Note: the PDK is modified. The flow below ran on ASAP7 with modified .lib files, in which the cells' delays, pin capacitances and power were randomly rescaled. The results are therefore not those of the original ASAP7. The other PDK files (.lef, .gds, wire RC) are unchanged.

`config.mk`:
```
export PLATFORM = asap7
export DESIGN_NAME = pipe_ctrl_gen_flat
export DESIGN_NICKNAME = d
export VERILOG_FILES = /design/src/rtl/pipe_ctrl_gen_if.sv /design/src/rtl/pipe_ctrl_gen.sv /design/src/flat_wrapper.sv
export SDC_FILE = /design/constraint.sdc
export NUM_CORES = 1
export LEC_CHECK = 0
export BC_NLDM_LIB_FILES = /design/modified/asap7sc7p5t_AO_RVT_FF_nldm_211120.lib /design/modified/asap7sc7p5t_INVBUF_RVT_FF_nldm_220122.lib /design/modified/asap7sc7p5t_OA_RVT_FF_nldm_211120.lib /design/modified/asap7sc7p5t_SIMPLE_RVT_FF_nldm_211120.lib /design/modified/asap7sc7p5t_SEQ_RVT_FF_nldm_220123.lib
export BUFFER_PORTS_ARGS = -buffer_cell BUFx2_ASAP7_75t_R
export CORE_MARGIN = 2
export CORE_UTILIZATION = 49
export CORNER = BC
export CTS_CLUSTER_DIAMETER = 30
export CTS_CLUSTER_SIZE = 12
export DETAILED_ROUTE_END_ITERATION = 8
export PLACE_DENSITY_LB_ADDON = 0.12
export SETUP_SLACK_MARGIN = 50.0
export SYNTH_ARGS = -nofsm -noshare
export SYNTH_HDL_FRONTEND = slang
export SYNTH_SLANG_ARGS = --single-unit
export TNS_END_PERCENT = 30
```
`constraint.sdc`:
```
# times in ps, capacitances in fF
create_clock -name clk -period 200 [get_ports clk]
set_clock_uncertainty 15 [all_clocks]
set_input_delay 30 -clock clk [delete_from_list [all_inputs] [get_ports clk]]
set_output_delay 30 -clock clk [all_outputs]
set_load 5 [all_outputs]
```
`src/rtl/pipe_ctrl_gen_if.sv`:
```
// pipe_ctrl_gen_if: hazard-controller <-> datapath signal bundle.
// master = controller side (drives control codes), slave = datapath side.
interface pipe_ctrl_gen_if #(
    parameter int unsigned STAGES = 5,
    parameter int unsigned NINT   = 3,
    parameter int unsigned CW     = (NINT > 1) ? $clog2(NINT) : 1
);
    logic                      pval;
    logic [STAGES-1:0]         stage_busy;
    logic [1:0]                jmp;
    logic [NINT-1:0]           intp;
    logic [2*(STAGES-1)-1:0]   ctr;
    logic [1:0]                jmp_type;
    logic [CW-1:0]             int_cause;
    logic [15:0]               stall_cnt;
    logic [15:0]               flush_cnt;

    modport master (
        input  pval, stage_busy, jmp, intp,
        output ctr, jmp_type, int_cause, stall_cnt, flush_cnt
    );

    modport slave (
        output pval, stage_busy, jmp, intp,
        input  ctr, jmp_type, int_cause, stall_cnt, flush_cnt
    );
endinterface

```
`src/rtl/pipe_ctrl_gen.sv`:
```
// pipe_ctrl_gen: parametrised pipeline hazard controller.
// Emits a 2-bit code per inter-stage register (LOAD/BUBBLE/HOLD/FLUSH), resolves stalls,
// jump redirects and interrupts via a RUN -> DRAIN -> FLUSH sequence. All state moves on
// the falling edge so codes are ready for the datapath's next rising edge.
// Optional perf counters are built only when PIPE_CTRL_PERF_EN is defined; otherwise
// stall_cnt/flush_cnt are tied to 0.
module pipe_ctrl_gen #(
    parameter int unsigned STAGES    = 5,
    parameter int unsigned JMP_STAGE = 2,
    parameter int unsigned NINT      = 3,
    parameter int unsigned CW        = (NINT > 1) ? $clog2(NINT) : 1
) (
    input logic             clk,
    input logic             rst,
    pipe_ctrl_gen_if.master bus
);
    localparam int R = int'(STAGES) - 1;

    localparam logic [1:0] CtrLoad   = 2'b00;
    localparam logic [1:0] CtrBubble = 2'b01;
    localparam logic [1:0] CtrHold   = 2'b10;
    localparam logic [1:0] CtrFlush  = 2'b11;

    localparam logic [1:0] StRun   = 2'd0;
    localparam logic [1:0] StDrain = 2'd1;
    localparam logic [1:0] StFlush = 2'd2;

    logic [1:0]     state_q, state_d;
    logic [CW-1:0]  cause_q, cause_d;
    logic [2*R-1:0] ctr_q, ctr_d;
    logic [1:0]     jmp_type_q, jmp_type_d;
    logic [CW-1:0]  int_cause_q, int_cause_d;

    int             stall_k;
    logic           busy_any;
    logic           int_any;
    logic [CW-1:0]  int_idx;
    logic [2*R-1:0] stall_pat;
    logic [2*R-1:0] jmp_pat;

    // Locate the oldest busy stage and the deepest (oldest) interrupt source.
    always_comb begin
        stall_k = -1;
        for (int s = 0; s < int'(STAGES); s++) begin
            if (bus.stage_busy[s]) stall_k = s;
        end
        busy_any = |bus.stage_busy;
        int_any  = |bus.intp;
        int_idx  = '0;
        for (int n = 0; n < int'(NINT); n++) begin
            if (bus.intp[n]) int_idx = CW'(n);
        end
    end

    // Stall and jump code patterns; younger regs hold, the busy one bubbles, older ones drain.
    always_comb begin
        stall_pat = '0;
        jmp_pat   = '0;
        for (int i = 0; i < R; i++) begin
            if (i < stall_k) begin
                stall_pat[2*i +: 2] = CtrHold;
            end else if (i == stall_k) begin
                stall_pat[2*i +: 2] = CtrBubble;
            end else begin
                stall_pat[2*i +: 2] = CtrLoad;
            end
            jmp_pat[2*i +: 2] = (i < int'(JMP_STAGE)) ? CtrFlush : CtrLoad;
        end
    end

    // Next-state and next-output decode with RUN-state event priority.
    always_comb begin
        state_d     = state_q;
        cause_d     = cause_q;
        ctr_d       = {R{CtrLoad}};
        jmp_type_d  = 2'b00;
        int_cause_d = int_cause_q;
        unique case (state_q)
            StRun: begin
                if (int_any) begin
                    cause_d = int_idx;
                    ctr_d   = {R{CtrHold}};
                    state_d = busy_any ? StDrain : StFlush;
                end else if (stall_k > int'(JMP_STAGE)) begin
                    // Jump stage is held, so its jmp is re-presented next cycle.
                    ctr_d = stall_pat;
                end else if (bus.jmp[0]) begin
                    // Any stall at or below the jump stage is younger and gets flushed.
                    ctr_d      = jmp_pat;
                    jmp_type_d = {~bus.jmp[1], bus.jmp[1]};
                end else if (busy_any) begin
                    ctr_d = stall_pat;
                end else if (!bus.pval) begin
                    ctr_d[1:0] = CtrBubble;
                end
            end
            StDrain: begin
                ctr_d = {R{CtrHold}};
                if (!busy_any) state_d = StFlush;
            end
            StFlush: begin
                ctr_d       = {R{CtrFlush}};
                jmp_type_d  = 2'b11;
                int_cause_d = cause_q;
                state_d     = StRun;
            end
            default: begin
                state_d = StRun;
            end
        endcase
    end

    // Falling-edge state and output registers with synchronous reset.
    always_ff @(negedge clk) begin
        if (rst) begin
            state_q     <= StRun;
            cause_q     <= '0;
            ctr_q       <= '0;
            jmp_type_q  <= 2'b00;
            int_cause_q <= '0;
        end else begin
            state_q     <= state_d;
            cause_q     <= cause_d;
            ctr_q       <= ctr_d;
            jmp_type_q  <= jmp_type_d;
            int_cause_q <= int_cause_d;
        end
    end

    assign bus.ctr       = ctr_q;
    assign bus.jmp_type  = jmp_type_q;
    assign bus.int_cause = int_cause_q;

`ifdef PIPE_CTRL_PERF_EN
    logic [15:0] stall_cnt_q, stall_cnt_d;
    logic [15:0] flush_cnt_q, flush_cnt_d;
    logic        hold_any;
    logic        flush_evt;

    // Saturating counters: any HOLD code issued, and any redirect (jump or vector).
    always_comb begin
        hold_any = 1'b0;
        for (int i = 0; i < R; i++) begin
            if (ctr_d[2*i +: 2] == CtrHold) hold_any = 1'b1;
        end
        flush_evt   = (jmp_type_d != 2'b00);
        stall_cnt_d = stall_cnt_q;
        flush_cnt_d = flush_cnt_q;
        if (hold_any && (stall_cnt_q != 16'hFFFF)) stall_cnt_d = stall_cnt_q + 16'd1;
        if (flush_evt && (flush_cnt_q != 16'hFFFF)) flush_cnt_d = flush_cnt_q + 16'd1;
    end

    // Counter registers, cleared by reset.
    always_ff @(negedge clk) begin
        if (rst) begin
            stall_cnt_q <= '0;
            flush_cnt_q <= '0;
        end else begin
            stall_cnt_q <= stall_cnt_d;
            flush_cnt_q <= flush_cnt_d;
        end
    end

    assign bus.stall_cnt = stall_cnt_q;
    assign bus.flush_cnt = flush_cnt_q;
`else
    assign bus.stall_cnt = 16'd0;
    assign bus.flush_cnt = 16'd0;
`endif
endmodule

```
`src/flat_wrapper.sv`:
```
// flat-port wrapper written by rule: the top's interface ports become plain ports
module pipe_ctrl_gen_flat 
#(
    parameter int unsigned STAGES    = 5,
    parameter int unsigned JMP_STAGE = 2,
    parameter int unsigned NINT      = 3,
    parameter int unsigned CW        = (NINT > 1) ? $clog2(NINT) : 1
)
  (clk, rst, bus_pval, bus_stage_busy, bus_jmp, bus_intp, bus_ctr, bus_jmp_type, bus_int_cause, bus_stall_cnt, bus_flush_cnt);
  pipe_ctrl_gen_if #(.STAGES(STAGES), .NINT(NINT), .CW(CW)) bus_i ();
  input logic clk;
  input logic rst;
  input wire logic [$bits(bus_i.pval)-1:0] bus_pval;
  input wire logic [$bits(bus_i.stage_busy)-1:0] bus_stage_busy;
  input wire logic [$bits(bus_i.jmp)-1:0] bus_jmp;
  input wire logic [$bits(bus_i.intp)-1:0] bus_intp;
  output wire logic [$bits(bus_i.ctr)-1:0] bus_ctr;
  output wire logic [$bits(bus_i.jmp_type)-1:0] bus_jmp_type;
  output wire logic [$bits(bus_i.int_cause)-1:0] bus_int_cause;
  output wire logic [$bits(bus_i.stall_cnt)-1:0] bus_stall_cnt;
  output wire logic [$bits(bus_i.flush_cnt)-1:0] bus_flush_cnt;
  assign bus_i.pval = bus_pval;
  assign bus_i.stage_busy = bus_stage_busy;
  assign bus_i.jmp = bus_jmp;
  assign bus_i.intp = bus_intp;
  assign bus_ctr = bus_i.ctr;
  assign bus_jmp_type = bus_i.jmp_type;
  assign bus_int_cause = bus_i.int_cause;
  assign bus_stall_cnt = bus_i.stall_cnt;
  assign bus_flush_cnt = bus_i.flush_cnt;
  pipe_ctrl_gen #(.STAGES(STAGES), .JMP_STAGE(JMP_STAGE), .NINT(NINT), .CW(CW)) u_core (.clk(clk), .rst(rst), .bus(bus_i));
endmodule
```
`asap7_excerpts/config.mk`:
```
# Excerpt of asap7/config.mk
# A value set with ?= is a default, which the design's own settings replace.
export DONT_USE_CELLS          = *x1p*_ASAP7* *xp*_ASAP7*
export DONT_USE_CELLS          += SDF* ICG*
export MIN_ROUTING_LAYER       ?= M2
export MIN_CLK_ROUTING_LAYER   ?= M4
export MAX_ROUTING_LAYER       ?= M7
```
`asap7_excerpts/tech.lef`:
```
# Excerpt of asap7/lef/asap7_tech_1x_201209.lef
LAYER M1
  TYPE ROUTING ;
  DIRECTION VERTICAL ;
  PITCH 0.036 ;
  WIDTH 0.018 ;
END M1
LAYER M2
  TYPE ROUTING ;
  DIRECTION HORIZONTAL ;
  WIDTH 0.018 ;
  PITCH 0.045 0.036 ;
END M2
LAYER M3
  TYPE ROUTING ;
  DIRECTION VERTICAL ;
  PITCH 0.036 ;
  WIDTH 0.018 ;
END M3
LAYER M4
  TYPE ROUTING ;
  DIRECTION HORIZONTAL ;
  PITCH 0.048 ;
  WIDTH 0.024 ;
END M4
LAYER M5
  TYPE ROUTING ;
  DIRECTION VERTICAL ;
  PITCH 0.048 ;
  WIDTH 0.024 ;
END M5
LAYER M6
  TYPE ROUTING ;
  DIRECTION HORIZONTAL ;
  PITCH 0.064 ;
  WIDTH 0.032 ;
END M6
LAYER M7
  TYPE ROUTING ;
  DIRECTION VERTICAL ;
  PITCH 0.064 ;
  WIDTH 0.032 ;
  TYPE ROUTING ;
  DIRECTION VERTICAL ;
END M7
# Excerpt of asap7/lef/asap7sc7p5t_28_R_1x_220121a.lef
SITE asap7sc7p5t
  CLASS CORE ;
  SIZE 0.054 BY 0.270 ;
END asap7sc7p5t
```
`asap7_excerpts/setRC.tcl`:
```
# Excerpt of asap7/setRC.tcl
# kohm/um and fF/um, for estimates until the routed wires are extracted.
set_layer_rc -layer M2 -resistance 4.62311E-02 -capacitance 1.84542E-01
set_layer_rc -layer M3 -resistance 3.63251E-02 -capacitance 1.53955E-01
set_layer_rc -layer M4 -resistance 2.03083E-02 -capacitance 1.89434E-01
set_layer_rc -layer M5 -resistance 1.93005E-02 -capacitance 1.71593E-01
set_layer_rc -layer M6 -resistance 1.18619E-02 -capacitance 1.76146E-01
set_layer_rc -layer M7 -resistance 1.25311E-02 -capacitance 1.47030E-01
set_wire_rc -signal -resistance 3.23151E-02 -capacitance 1.73323E-01
set_wire_rc -clock -resistance 5.13971E-02 -capacitance 1.44549E-01
```
`asap7_excerpts/modified/cells.lib`:
```
/* Modified .lib (not the original ASAP7 values) */
/* An excerpt, not the whole library; the values are the modified ones that the flow read. Cells:
   for some kinds of gate, the type with the most instances after synthesis of run 1. The tables are
   samples, cut to their first index points. Units and nominal conditions, the same in each file,
   are given once. Everything else is left out. */
/* /design/modified/asap7sc7p5t_AO_RVT_FF_nldm_211120.lib (modified) */
library (asap7sc7p5t_AO_RVT_FF_nldm_211120) {
  delay_model : table_lookup;
  capacitive_load_unit (1,ff);
  leakage_power_unit : "1pW";
  time_unit : "1ps";
  voltage_unit : "1V";
  nom_voltage : 0.77;
  lu_table_template (delay_template_7x7_x1) {
    variable_1 : input_net_transition;
    variable_2 : total_output_net_capacitance;
  }
  cell (AO21x1_ASAP7_75t_R) {
    area : 0.08748;
    leakage_power () {
      value : 161.57;
    }
    pin (Y) {
      direction : output;
      function : "(A1 * A2) + (B)";
      max_capacitance : 46.08;
      timing () {
        related_pin : "A1";
        timing_sense : positive_unate;
        timing_type : combinational;
        cell_rise (delay_template_7x7_x1) {
          index_1 ("5, 10, 20");
          index_2 ("0.72, 1.44, 2.88");
          values ( \
            "7.87552, 9.32838, 11.9307", \
            "8.43629, 9.89152, 12.4904", \
            "9.36474, 10.8466, 13.4731" \
          );
        }
      }
    }
    pin (A1) {
      direction : input;
      capacitance : 0.613808;
    }
    pin (A2) {
      direction : input;
      capacitance : 0.627831;
    }
    pin (B) {
      direction : input;
      capacitance : 0.628118;
    }
  }
}
/* /design/modified/asap7sc7p5t_INVBUF_RVT_FF_nldm_220122.lib (modified) */
library (asap7sc7p5t_INVBUF_RVT_FF_nldm_211120) {
  lu_table_template (delay_template_7x7_x1) {
    variable_1 : input_net_transition;
    variable_2 : total_output_net_capacitance;
  }
  power_lut_template (power_template_7x7_x1) {
    variable_1 : input_transition_time;
    variable_2 : total_output_net_capacitance;
  }
  cell (BUFx2_ASAP7_75t_R) {
    area : 0.0729;
    leakage_power () {
      value : 94.8067;
    }
    pin (Y) {
      direction : output;
      function : "A";
      max_capacitance : 92.16;
      timing () {
        related_pin : "A";
        timing_sense : positive_unate;
        timing_type : combinational;
        cell_rise (delay_template_7x7_x1) {
          index_1 ("5, 10");
          index_2 ("1.44, 2.88");
          values ( \
            "7.82813, 9.23894", \
            "8.76875, 10.176" \
          );
        }
      }
      internal_power () {
        related_pin : "A";
        rise_power (power_template_7x7_x1) {
          index_1 ("5, 10, 20");
          index_2 ("1.44, 2.88, 5.76");
          values ( \
            "0.13969, 0.146065, 0.152831", \
            "0.135509, 0.14106, 0.147501", \
            "0.131959, 0.135837, 0.139287" \
          );
        }
      }
    }
    pin (A) {
      direction : input;
      capacitance : 0.502027;
    }
  }
  cell (INVx1_ASAP7_75t_R) {
    area : 0.04374;
    leakage_power () {
      value : 46.9673;
    }
    pin (Y) {
      direction : output;
      function : "!A";
      max_capacitance : 46.08;
      timing () {
        related_pin : "A";
        timing_sense : negative_unate;
        timing_type : combinational;
        cell_rise (delay_template_7x7_x1) {
          index_1 ("5, 10, 20");
          index_2 ("0.72, 1.44, 2.88");
          values ( \
            "4.94214, 6.82132, 10.5011", \
            "6.34855, 8.42151, 12.0847", \
            "8.33889, 11.0924, 15.4313" \
          );
        }
      }
    }
    pin (A) {
      direction : input;
      capacitance : 0.587996;
    }
  }
}
/* /design/modified/asap7sc7p5t_OA_RVT_FF_nldm_211120.lib (modified) */
library (asap7sc7p5t_OA_RVT_FF_nldm_211120) {
  lu_table_template (delay_template_7x7_x1) {
    variable_1 : input_net_transition;
    variable_2 : total_output_net_capacitance;
  }
  power_lut_template (power_template_7x7_x1) {
    variable_1 : input_transition_time;
    variable_2 : total_output_net_capacitance;
  }
  cell (OA21x2_ASAP7_75t_R) {
    area : 0.10206;
    leakage_power () {
      value : 157.463;
    }
    pin (Y) {
      direction : output;
      function : "(A1 * B) + (A2 * B)";
      max_capacitance : 92.16;
      timing () {
        related_pin : "A1";
        timing_sense : positive_unate;
        timing_type : combinational;
        cell_rise (delay_template_7x7_x1) {
          index_1 ("5, 10, 20");
          index_2 ("1.44, 2.88, 5.76");
          values ( \
            "9.94146, 11.55, 14.3052", \
            "10.8704, 12.4793, 15.2324", \
            "12.6514, 14.2437, 16.9912" \
          );
        }
      }
      internal_power () {
        related_pin : "B";
        when : "(!A1 * A2)";
        rise_power (power_template_7x7_x1) {
          index_1 ("5, 10");
          index_2 ("1.44, 2.88");
          values ( \
            "0.114972, 0.120293", \
            "0.111848, 0.116815" \
          );
        }
      }
    }
    pin (A1) {
      direction : input;
      capacitance : 0.43285;
    }
    pin (A2) {
      direction : input;
      capacitance : 0.453943;
    }
    pin (B) {
      direction : input;
      capacitance : 0.445425;
    }
  }
}
/* /design/modified/asap7sc7p5t_SIMPLE_RVT_FF_nldm_211120.lib (modified) */
library (asap7sc7p5t_SIMPLE_RVT_FF_nldm_250407) {
  lu_table_template (delay_template_7x7) {
    variable_1 : input_net_transition;
    variable_2 : total_output_net_capacitance;
  }
  cell (AND3x1_ASAP7_75t_R) {
    area : 0.08748;
    cell_leakage_power : 118.003;
    leakage_power () {
      value : 118.003;
    }
    pin (Y) {
      direction : output;
      function : "(A * B * C)";
      max_capacitance : 46.08;
      timing () {
        related_pin : "A";
        timing_sense : positive_unate;
        timing_type : combinational;
        cell_rise (delay_template_7x7) {
          index_1 ("5, 10, 20");
          index_2 ("0.72, 1.44");
          values ( \
            "18.2792, 21.2501", \
            "19.7365, 22.6908", \
            "22.6251, 25.5949" \
          );
        }
      }
    }
    pin (A) {
      direction : input;
      capacitance : 0.503058;
    }
    pin (B) {
      direction : input;
      capacitance : 0.471584;
    }
    pin (C) {
      direction : input;
      capacitance : 0.496971;
    }
  }
  cell (NAND2x1_ASAP7_75t_R) {
    area : 0.08748;
    cell_leakage_power : 68.6414;
    leakage_power () {
      value : 68.6414;
    }
    pin (Y) {
      direction : output;
      function : "(!A) + (!B)";
      max_capacitance : 46.08;
      timing () {
        related_pin : "A";
        timing_sense : negative_unate;
        timing_type : combinational;
        cell_rise (delay_template_7x7) {
          index_1 ("5, 10");
          index_2 ("0.72, 1.44, 2.88");
          values ( \
            "6.9019, 8.68391, 12.1479", \
            "8.36064, 10.1533, 13.6409" \
          );
        }
      }
    }
    pin (A) {
      direction : input;
      capacitance : 0.798445;
    }
    pin (B) {
      direction : input;
      capacitance : 0.799607;
    }
  }
  cell (NOR2x1_ASAP7_75t_R) {
    area : 0.08748;
    cell_leakage_power : 89.9109;
    leakage_power () {
      value : 89.9109;
    }
    pin (Y) {
      direction : output;
      function : "(!A * !B)";
      max_capacitance : 46.08;
      timing () {
        related_pin : "A";
        timing_sense : negative_unate;
        timing_type : combinational;
        cell_rise (delay_template_7x7) {
          index_1 ("5, 10, 20");
          index_2 ("0.72, 1.44, 2.88");
          values ( \
            "5.90341, 7.54702, 10.7617", \
            "6.96379, 8.65986, 11.8906", \
            "8.3299, 10.3521, 13.942" \
          );
        }
      }
    }
    pin (A) {
      direction : input;
      capacitance : 0.969602;
    }
    pin (B) {
      direction : input;
      capacitance : 0.982729;
    }
  }
  cell (OR4x1_ASAP7_75t_R) {
    area : 0.10206;
    cell_leakage_power : 80.5823;
    leakage_power () {
      value : 80.5823;
    }
    pin (Y) {
      direction : output;
      function : "(A) + (B) + (C) + (D)";
      max_capacitance : 46.08;
      timing () {
        related_pin : "A";
        timing_sense : positive_unate;
        timing_type : combinational;
        cell_rise (delay_template_7x7) {
          index_1 ("5, 10, 20");
          index_2 ("0.72, 1.44");
          values ( \
            "8.05528, 9.71848", \
            "9.20624, 10.8714", \
            "10.7928, 12.4912" \
          );
        }
      }
    }
    pin (A) {
      direction : input;
      capacitance : 0.637222;
    }
    pin (B) {
      direction : input;
      capacitance : 0.595236;
    }
    pin (C) {
      direction : input;
      capacitance : 0.593964;
    }
    pin (D) {
      direction : input;
      capacitance : 0.61153;
    }
  }
  cell (TIELOx1_ASAP7_75t_R) {
    area : 0.04374;
    cell_leakage_power : 1.39527;
    leakage_power () {
      value : 1.39527;
    }
    pin (L) {
      direction : output;
      function : "0";
    }
  }
}
/* /design/modified/asap7sc7p5t_SEQ_RVT_FF_nldm_220123.lib (modified) */
library (asap7sc7p5t_SEQ_RVT_FF_nldm_220123) {
  lu_table_template (delay_template_7x7) {
    variable_1 : input_net_transition;
    variable_2 : total_output_net_capacitance;
  }
  power_lut_template (passive_power_template_7x1) {
    variable_1 : input_transition_time;
  }
  cell (DFFLQNx1_ASAP7_75t_R) {
    area : 0.2916;
    leakage_power () {
      value : 299.889;
    }
    pin (QN) {
      direction : output;
      function : "IQN";
      max_capacitance : 46.08;
      timing () {
        related_pin : "CLK";
        timing_sense : non_unate;
        timing_type : falling_edge;
        cell_rise (delay_template_7x7) {
          index_1 ("5, 10");
          index_2 ("0.72, 1.44, 2.88");
          values ( \
            "28.1392, 30.9966, 35.6304", \
            "29.4476, 32.304, 36.9435" \
          );
        }
      }
    }
    pin (CLK) {
      direction : input;
      capacitance : 0.392202;
      internal_power () {
        when : "(!D * !QN)";
        rise_power (passive_power_template_7x1) {
          index_1 ("5, 10, 20");
          values ( \
            "0.287014, 0.284069, 0.281125" \
          );
        }
      }
    }
    pin (D) {
      direction : input;
      capacitance : 0.465463;
    }
    ff (IQN,IQNN) {
      clocked_on : "!CLK";
      next_state : "!D";
    }
  }
}
```
# results with the modified .lib
Word-level counts from Yosys, hierarchy flattened
Index checks and enable logic that the tools add are counted.
{"block": "totals", "reg_bits": 16, "elab_cells": 54, "output_inout_bits": 44}
{"block": "classes", "magnitude_cmp": 5, "bitwise_logic": 1, "n_reduce_logical": 6, "n_mux": 30, "eq_ne": 7}
{"cell": "32-bit 2-to-1 mux", "n": 5}
{"cell": "3-bit by 32-bit == test with 1-bit output (first input constant)", "n": 2}
{"cell": "3-bit by 32-bit < comparator with 1-bit output (first input constant)", "n": 2}
{"cell": "2-bit by 32-bit == test with 1-bit output (first input constant)", "n": 1}
{"cell": "32-bit by 3-bit greater-than comparator with 1-bit output (second input constant)", "n": 1}
{"cell": "32-bit logical NOT", "n": 1}
{"cell": "1-bit by 32-bit < comparator with 1-bit output (first input constant)", "n": 1}
{"cell": "2-bit by 32-bit < comparator with 1-bit output (first input constant)", "n": 1}
{"cell": "2-bit 2-to-1 mux", "n": 12}
{"cell": "8-bit 2-to-1 mux", "n": 3}
{"cell": "8-bit one-hot mux with 3 select lines", "n": 1}
{"cell": "2-bit one-hot mux with 2 select lines", "n": 2}
{"cell": "1-bit 2-to-1 mux", "n": 6}
{"cell": "6-bit 2-to-1 mux", "n": 1}
{"cell": "5-bit OR reduction", "n": 1}
{"cell": "2-bit AND reduction", "n": 2}
{"cell": "3-bit OR reduction", "n": 1}
{"cell": "2-bit by 1-bit == test with 1-bit output (second input constant)", "n": 1}
{"cell": "2-bit == test (second input constant)", "n": 1}
{"cell": "2-bit logical NOT", "n": 1}
{"cell": "2-bit by 1-bit inequality test with 1-bit output (second input constant)", "n": 1}
{"cell": "2-bit inequality test (second input constant)", "n": 1}
{"cell": "1-bit inverter", "n": 1}

Depth between registers and ports, before layout
Gate-level depths: netlist of run 1.
{"block": "depth", "word_depth": 13, "depth_mapped": 5, "depth_no_buf": 4}

The excerpt's cells in the synthesized netlist of run 1
{"cell_type": "BUFx2", "n": 37, "area_um2": 2.697}
{"cell_type": "INVx1", "n": 23, "area_um2": 1.006}
{"cell_type": "DFFLQNx1", "n": 16, "area_um2": 4.666}
{"cell_type": "OA21x2", "n": 10, "area_um2": 1.021}
{"cell_type": "NOR2x1", "n": 5, "area_um2": 0.437}
{"cell_type": "AND3x1", "n": 4, "area_um2": 0.350}
{"cell_type": "NAND2x1", "n": 4, "area_um2": 0.350}
{"cell_type": "OR4x1", "n": 2, "area_um2": 0.204}
{"cell_type": "AO21x1", "n": 2, "area_um2": 0.175}
{"cell_type": "TIELOx1", "n": 1, "area_um2": 0.044}
{"cell_type": "types not in the excerpt (9)", "n": 18, "area_um2": 2.114}
{"cell_type": "total", "n": 122, "area_um2": 13.064}

# results with the modified .lib
==> results of run 1 <==
final cells by class:
class / instances / area (um2)
fill: 129 / 6.53
multi-input combinational: 44 / 5.41
sequential: 16 / 4.67
timing repair buffer: 36 / 4.14
tie: 32 / 1.40
inverter: 23 / 1.08
tap: 36 / 1.05
clock buffer: 4 / 0.394
registers in the layout, indices dropped and copies added, names as in the netlist:
register	cells
u_core.bus.ctr	8
u_core.cause_q	2
u_core.bus.int_cause	2
u_core.state_q	2
u_core.bus.jmp_type	2
timing repair:
action / in CTS / in global routing
setup buffers: 0 / 0
endpoints found under the setup margin: 28 / 28
gates resized for setup: 47 / 5
hold buffers: 0 / 0
endpoints found under the hold margin: 0 / 0
pin swaps: 17 / 18
placed cells by master, fill, tap and decap left out, drive strengths merged:
master	count
AND2	4
AND4	1
NAND2	4
AO21	2
BUF	40
AND3	4
OR4	2
OR3	1
TIELO	32
INV	23
NOR3	2
OA21	10
AND5	2
DFFLQN	16
AOI21	1
NOR2	5
OA211	6
worst min-delay path by stage:
stage | to | slack [ps] | cells after the start
final | u_core.cause_q[0]$_SDFFE_NP0P_ | 25 | 2
after global placement | u_core.bus.int_cause[0]$_SDFFE_NP0P_ | 26 | 2
after CTS | u_core.cause_q[0]$_SDFFE_NP0P_ | 26 | 2
after floorplan | u_core.cause_q[1]$_SDFFE_NP0P_ | 24 | 2
after detailed placement | u_core.cause_q[0]$_SDFFE_NP0P_ | 26 | 2
after global routing | u_core.bus.int_cause[1]$_SDFFE_NP0P_ | 27 | 2
power by group:
group	switching [mW]	internal (mW)
Clock	0.0319	0.0265
Sequential	0.00255	0.0650
Combinational	0.0451	0.0202
metal layers:
metal  track usage (%)  part of all wire (%)  wire length (um)
M2                6.87                    33                96
M3                8.85                    48               141
M4                2.27                   8.2                24
M5                2.39                    10                29
M6                   0                     0                 0
M7                   0                     0                 0
cell families after synthesis:
kind of cell	Yosys count	share of synthesized area [%]
other	1	0.335
buffers and inverters	61	29.5
DFF	16	35.7
and+or+nand+nor	25	19.1
AOI/OAI and AO/OA	19	15.4
worst max-delay path: cells and delay by family, from the launching register on:
family	cells	cell delay, ps
DFF	1	31
buffers and inverters	2	18
through the flow:
step                      util [%]  cells  hold WS, ps  TNS, ps  instance area (um2)
after floorplan                  -    153         24.1    -50.0                 14.6
after global placement        63.1    187         25.6     -183                 15.6
after detailed placement      63.1    187         25.8     -189                 15.6
after CTS                     72.5    191         25.8     -132                 17.9
after global routing          73.5    191         26.8     -157                 18.1
final                         73.5    191         25.5     -130                 18.1
==> results.md, run 1 <==
* R2R depth at 4
* Worst reg2reg startpoint: u_core.state_q[0]$_SDFFE_NP0P_
* Syn Area/Cell at 0.107 um2
* R2R Path End: u_core.bus.ctr[0]$_SDFF_NP0_
* Total core area at approximately 25 um2
* Starting Density at 53.0%
* Die area at roughly 84 um2
* Cell Pwr Density at approximately 11,000 nW/um2
* Final setup viols at 12
* R2R setup slack at a little over 50 ps
* Vias in the first global route at just over 900
* Ranking of synthesized cells by area: DFFLQNx1 (36%), BUFx2 (21%), OA21x2 (7.8%)
* Ys Warns at 1
* CP max FO at 2
* Average wire per cell in the routed design at around 1.5 um
* CTS tree: done
* Wirelength, routed at just under 300 um
* Routability cong. at just under 0.5
* Initial DRC Count at 13
* Post-DRT Antenna Nets at 0
* Global route overflow at 0
* Share of the synthesized area in the top cell type at 35.7%
* Leakage at approximately 17 nW
* Max Slew Vio Count at 0
* CTS root buffer: BUFx2
* Later-pin clock latency in the skew report at roughly 18 ps
* CP Data Required Time at about 160 ps
* H-tree depth at 1
* Number of I/O pins at 57
* Post-Synthesis Cells at 122
* Critical Path AT at approximately 170 ps
* CP cell instances: INVx1 -> BUFx3
* RSZ-0062 raised after global routing: true
* Reg clk slew, reported paths at between 9 and 10 ps
* Final nets at 169
* Critical Path Source: u_core.bus.int_cause[0]$_SDFFE_NP0P_
* 1st-pass router iterations at 2
* Vias at 912
* Max IR drop VDD at roughly 4700 uV
* Drt via density at 4.77
* Die width at between 9 and 10 um
* Clock tree sinks at 16
* Number of synthesized register bits at 16
* Cell row count at 18
* CTS Buf Count at 3
* Hold Fails Final Rpt at 0
* Half-perimeter wire length after placement at 253 um
* HP Start: u_core.cause_q[0]$_SDFFE_NP0P_
* P&R area growth vs syn at 38.8%
* Slowest cell on crit path: DFFLQNx1
* Crit end category: output pin
* Pre-CTS setup slack at -19.0 ps
* Setup slack after layout at -12.8 ps
* Actual slew at the worst max-slew pin at ~42 ps
* Classification of the worst setup path: flop to output pin
* Final total power at between 150 and 200 uW
* Yosys top cell by area: DFFLQNx1
* Seq/Total Area, Yosys at 35.7%
* Total GRT Usage at under 10%
* Fraction of layout cells with a size suffix above 1 at about 45%
* IO buf count at 24
* Post-route DRC at 0
* Largest net degree at the start of global routing at 11
* Crit-path max cell delay at just over 30 ps
* Most common cell in the netlist: BUFx2
* Global-route wire length before repair at 459 um
* Post-synth top cells: BUFx2 (37), INVx1 (23), DFFLQNx1 (16)
* Clk buf depth at 2
* Slew HR at between 80 and 90%
* Status: finished, violations left
* CP endpoint: bus_int_cause[0]
* Total of max-cap violations at 0
* Violated checks: setup timing
* Ys flop type: DFFLQNx1
* Yosys cell types at 19
* CP Launch Type: flop
* Chip Height at 9.16 um
* Hold crit path type: flop to flop
* Post-Syn Area at around 13 um2
* Synth async-reset ratio at 0%
* ANT cells at 0
No activity file was read; power rests on OpenSTA's default activity.
==> run 2, diff against run 1 <==
PLACE_DENSITY_LB_ADDON = 0.05   (was 0.12)
# results with the modified .lib
==> results.md, run 2 (synthesis gave the netlist of run 1 again) <==
* Max FFs per register at 8 (unchanged)
* Commonest non-fill, non-tap cells in the layout: TIELOx1 (32), INVx1 (22), BUFx3 (19)
* Placed Area at 15.5 um2 (-0.56%)
* Sw frac at 44.2% (+2.5 points)
* Global route overflow at 0 (unchanged)
* Critical Path Source: u_core.bus.int_cause[1]$_SDFFE_NP0P_
* Largest net degree at the start of global routing at 11 (unchanged)
* CP endpoint: bus_int_cause[1]
* Leakage at 14.8 nW (-10%)
* Max IR drop VDD at 3690 uV (-21%)
* CP Launch Type: flop
* Later-pin clock latency in the skew report at 18 ps (about the same)
* Drt via density at 4.79 (+0.39%)
* CTS tree: done
* Critical Path AT at 167 ps (about the same)
* ANT cells at 0 (unchanged)
* Number of I/O pins at 57 (unchanged)
* Starting Density at 53.0% (unchanged)
* Classification of the worst setup path: flop to output pin
* Vias in the first global route at 936 (+3.1%)
* Int Pwr at 95.3 uW (-15%)
* Total of max-cap violations at 0 (unchanged)
* Post-route insts no fill at 189 (-1.0%)
* Hold crit path type: flop to flop
* Routability cong. at 0.495 (unchanged)
* Status: finished, violations left
* Vias at 906 (-0.66%)
* Comb pwr share at 35.6% (+1.5 points)
* Filler instances at 158 (+22%)
* Post-route DRC at 0 (unchanged)
* Violated checks: setup timing
* P&R area growth vs syn at 28.0%
* Initial DRC Count at 4 (-9)
* Finished Cell Area at 16.7 um2 (-7.8%)
* Sw power at 75.4 uW (-5.3%)
* Fraction of layout cells with a size suffix above 1 at 39.2% (-5.3 points)
* Die width at 9.16 um (unchanged)
* R2R setup slack at 62 ps (+12 ps)
* RSZ-0062 raised after global routing: true
* Dpl cells at 186 (-0.53%)
* R2R depth at 4 (unchanged)
* Hold Fails Final Rpt at 0 (unchanged)
* Clk buf depth at 2 (unchanged)
* Chip Height at 9.16 um (unchanged)
* Sequential group share of total power at 39.5% (+4.2 points)
* H-tree depth at 1 (unchanged)
* Post-DRT Antenna Nets at 0 (unchanged)
* Actual slew at the worst max-slew pin at 37.4 ps (-4.97 ps)
* Half-perimeter wire length after placement at 258 um (+1.8%)
* R2R Path End: u_core.bus.ctr[0]$_SDFF_NP0_
* Clock tree sinks at 16 (unchanged)
* Max Slew Vio Count at 0 (unchanged)
* Power share of the clock group at 24.8% (-5.8 points)
* CP Data Required Time at 155 ps (about the same)
* CP max FO at 2 (unchanged)
* Crit end category: output pin
* Wirelength, routed at 286 um (-1.7%)
* CTS Buf Count at 3 (unchanged)
* Cell row count at 18 (unchanged)
* 1st-pass router iterations at 2 (unchanged)
* Final nets at 168 (-0.59%)
* Average wire per cell in the routed design at 1.51 um (-0.68%)
* Worst reg2reg startpoint: u_core.state_q[0]$_SDFFE_NP0P_
* CTS root buffer: BUFx2
* Hold buffers post-CTS at 0 (unchanged)
* Global-route wire length before repair at 460 um (+0.22%)
* Slew HR at 88.3% (+1.6 points)
* Die area at 84.0 um2 (unchanged)
* Reg clk slew, reported paths at 9 ps (about the same)
* Setup slack after layout at -12.1 ps (+0.742 ps)
* Final setup viols at 12 (unchanged)
* Total GRT Usage at 4.28% (+0.090 points)
* Total core area at 24.7 um2 (unchanged)
* IO buf count at 24 (unchanged)
* Cell Pwr Density at 10,200 nW/um2 (-3.2%)
* Commonest non-fill, non-tap cell in the layout: TIELOx1
run 2: cell types whose count changed in the layout (fill, tap and decap cells not counted), moves of 2 or more:
| cell | previous run | this run |
|---|---|---|
| AND5x1 | 0 | 2 |
| BUFx6f | 6 | 4 |
| AND5x2 | 2 | 0 |
| BUFx2 | 9 | 12 |
run 2: critical path, stage by stage (launching register included):
cell	delay (ps)
DFFLQNx1	31
INVx1	8
BUFx3	10
run 2: what timing repair did:
action,4_1_cts,5_1_grt
gates resized for setup,29,3
setup buffers,0,0
pin swaps,7,5
endpoints found under the setup margin,28,28
cloned,0,0
run 2: final cells by class:
type	count	area, um2	share of cell area [%]
multi-input combinational	44	4.64	27.7
sequential	16	4.67	27.9
tap	36	1.05	6.28
inverter	23	1.06	6.36
clock buffer	3	0.219	1.31
timing repair buffer	35	3.69	22.1
tie	32	1.40	8.37
run 2: per-stage QoR:
stage | setup WS (ps) | hold WS [ps] | TNS [ps] | total power [mW] | util (%)
after floorplan | -11.6 | 24.1 | -50.0 | 0.120 | -
after global placement | -18.2 | 25.5 | -153 | 0.123 | 62.7
after detailed placement | -18.9 | 26.0 | -158 | 0.124 | 62.7
after CTS | -13.0 | 26.4 | -132 | 0.170 | 67.1
after global routing | -15.9 | 27.4 | -163 | 0.179 | 67.8
final | -12.1 | 25.9 | -124 | 0.171 | 67.8
run 2: worst min path at each step:
stage,slack [ps],from,cells past startpoint,endpoint
after global placement,25,u_core.bus.int_cause[0]$_SDFFE_NP0P_,2,u_core.bus.int_cause[0]$_SDFFE_NP0P_
after detailed placement,26,u_core.bus.int_cause[0]$_SDFFE_NP0P_,2,u_core.bus.int_cause[0]$_SDFFE_NP0P_
after floorplan,24,u_core.cause_q[1]$_SDFFE_NP0P_,2,u_core.cause_q[1]$_SDFFE_NP0P_
final,26,u_core.bus.int_cause[0]$_SDFFE_NP0P_,2,u_core.bus.int_cause[0]$_SDFFE_NP0P_
after global routing,27,u_core.cause_q[0]$_SDFFE_NP0P_,2,u_core.cause_q[0]$_SDFFE_NP0P_
after CTS,26,u_core.bus.int_cause[0]$_SDFFE_NP0P_,2,u_core.bus.int_cause[0]$_SDFFE_NP0P_
run 2: power by group through the flow:
stage          clock [mW]  combinational, mW  sequential [mW]
6_report           0.0424             0.0609           0.0675
5_1_grt            0.0470             0.0639           0.0676
4_1_cts            0.0432             0.0590           0.0675
3_5_place_dp            0             0.0546           0.0690
3_3_place_gp            0             0.0545           0.0689
2_1_floorplan           0             0.0520           0.0678
run 2: per-layer routing:
metal	up-vias	global-route usage, %	wire length (um)
M1	377	-	-
M5	0	2.15	19
M3	75	7.78	123
M2	423	7.70	103
M6	0	0	0
M4	31	3.49	40
M7	-	0	0
==> run 3, diff against run 2 <==
==> constraint.sdc (replaced) <==
# times in ps, capacitances in fF
create_clock -name clk -period 200 [get_ports clk]
set_clock_uncertainty 15 [all_clocks]
set_input_delay 10 -clock clk [delete_from_list [all_inputs] [get_ports clk]]
set_output_delay 10 -clock clk [all_outputs]
set_load 5 [all_outputs]
# results with the modified .lib
==> results.md, run 3 (synthesis gave the netlist of run 1 again) <==
* P&R area growth vs syn at 17.4%
* Commonest non-fill, non-tap cells in the layout: TIELOx1 (32), INVx1 (23), BUFx3 (17)
* Actual slew at the worst max-slew pin at 37.4 ps (+0.0318 ps)
* Buf+Inv Stages, Crit Path at 2 (unchanged)
* RSZ-0062 raised after global routing: true
* Final core occ at 62.2% (-5.6 points)
* Largest net degree at the start of global routing at 11 (unchanged)
* Max Slew Vio Count at 0 (unchanged)
* 1st-pass router iterations at 2 (unchanged)
* Filler instances at 152 (-3.8%)
* CTS root buffer: BUFx2
* Post-DRT Antenna Nets at 0 (unchanged)
* Vias in the first global route at 838 (-10%)
* Finished Cell Area at 15.3 um2 (-8.3%)
* Hold depth at 2 (unchanged)
* Crit-path max cell delay at 31 ps (about the same)
* Final nets at 162 (-3.6%)
* Max IR drop VDD at 3480 uV (-5.9%)
* Drt via density at 4.73 (-1.4%)
* CTS tree: done
* Fraction of layout cells with a size suffix above 1 at 36.1% (-3.2 points)
* Later-pin clock latency in the skew report at 18 ps (about the same)
* IO buf count at 24 (unchanged)
* H-tree depth at 1 (unchanged)
* HP Start: u_core.cause_q[1]$_SDFFE_NP0P_
* CP cell instances: INVx1 -> BUFx3
* Chip Height at 9.16 um (unchanged)
* Wirelength, routed at 269 um (-5.9%)
* Max FFs per register at 8 (unchanged)
* Starting Density at 53.0% (unchanged)
* Dpl cells at 180 (-3.2%)
* Global route overflow at 0 (unchanged)
* Routability cong. at 0.499 (+0.93%)
* Final setup viols at 0 (-12)
* Hold Fails Final Rpt at 0 (unchanged)
* Crit path depth at 2 (unchanged)
* Placed Area at 14.9 um2 (-3.4%)
* Post-CTS Setup Bufs at 0 (unchanged)
* Final hold slack at 25.7 ps (-0.189 ps)
* Reg clk slew, reported paths at 9 ps (about the same)
* Total of max-cap violations at 0 (unchanged)
* Total core area at 24.7 um2 (unchanged)
* R2R depth at 4 (unchanged)
* Initial DRC Count at 41 (+37)
* Clk buf depth at 2 (unchanged)
* Die width at 9.16 um (unchanged)
* Critical Path AT at 167 ps (about the same)
* Status: complete, no violations
* Hold crit path type: flop to flop
* CTS Buf Count at 3 (unchanged)
* CP max FO at 2 (unchanged)
* CP Launch Type: flop
* Cell Pwr Density at 10,600 nW/um2 (+4.1%)
* Global-route wire length before repair at 428 um (-7.0%)
* Classification of the worst setup path: flop to output pin
* Post-route insts no fill at 183 (-3.2%)
* Critical Path Source: u_core.bus.int_cause[1]$_SDFFE_NP0P_
* CP Data Required Time at 175 ps (+20 ps)
* Hold buffers post-CTS at 0 (unchanged)
* Slowest cell on crit path: DFFLQNx1
* Average wire per cell in the routed design at 1.47 um (-2.9%)
* Number of I/O pins at 57 (unchanged)
* Leakage at 13.3 nW (-10%)
* Cell row count at 18 (unchanged)
* Half-perimeter wire length after placement at 246 um (-4.4%)
* Slew HR at 88.3% (about the same)
* Largest delay share family, worst path: flip-flops
* Commonest non-fill, non-tap cell in the layout: TIELOx1
* Die area at 84.0 um2 (unchanged)
* Total GRT Usage at 3.92% (-0.35 points)
* Clock tree sinks at 16 (unchanged)
* Crit end category: output pin
* Post-route DRC at 0 (unchanged)
* R2R setup slack at 63 ps (about the same)
* ANT cells at 0 (unchanged)
* Vias at 865 (-4.5%)
* Setup TNS at 0 ps (+124 ps)
* Worst reg2reg startpoint: u_core.state_q[0]$_SDFFE_NP0P_
run 3: final timing paths:
path                                                       end
worst max-delay path                          bus_int_cause[1]
worst min-delay path            u_core.cause_q[1]$_SDFFE_NP0P_
worst max register to register    u_core.bus.ctr[0]$_SDFF_NP0_
worst min register to register  u_core.cause_q[1]$_SDFFE_NP0P_
run 3: metrics by stage:
step / power [mW] / setup WS (ps)
2_1_floorplan: 0.120 / 8.42
3_3_place_gp: 0.121 / 1.78
3_5_place_dp: 0.121 / 0.00944
4_1_cts: 0.163 / 7.72
5_1_grt: 0.171 / 4.56
6_report: 0.163 / 8.10
run 3: metal layers:
metal  track usage (%)  wire, um
M2                6.54        93
M3                6.97       111
M4                3.45        39
M5                2.58        25
M6                   0         0
M7                   0         0
run 3: final cells by class:
class	count	area [um2]	share of cell area, %
Tap cell	36	1.05	6.84
Timing Repair Buffer	29	2.36	15.4
Tie cell	32	1.40	9.13
Sequential cell	16	4.67	30.4
Clock buffer	3	0.219	1.43
Inverter	23	1.01	6.56
Multi-Input combinational cell	44	4.64	30.2
run 3: tightest hold or removal path, delay by kind of cell, from the launching register on:
kind | cells | cell delay, ps
AO/OA/AOI/OAI | 1 | 11
flip-flops | 1 | 33
AND/OR/NAND/NOR | 1 | 4
run 3: where the power goes:
part / leakage, nW / internal [mW] / switching [mW]
clock network: 0.142 / 0.0127 / 0.0292
logic: 8.04 / 0.0119 / 0.0418
registers: 5.11 / 0.0651 / 0.00235
total: 13.3 / 0.0897 / 0.0733
run 3: repair_timing:
| action | in CTS | in global routing |
|---|---|---|
| gates resized for setup | 8 | 4 |
| setup endpoints to repair | 28 | 28 |
| pin swaps | 0 | 0 |
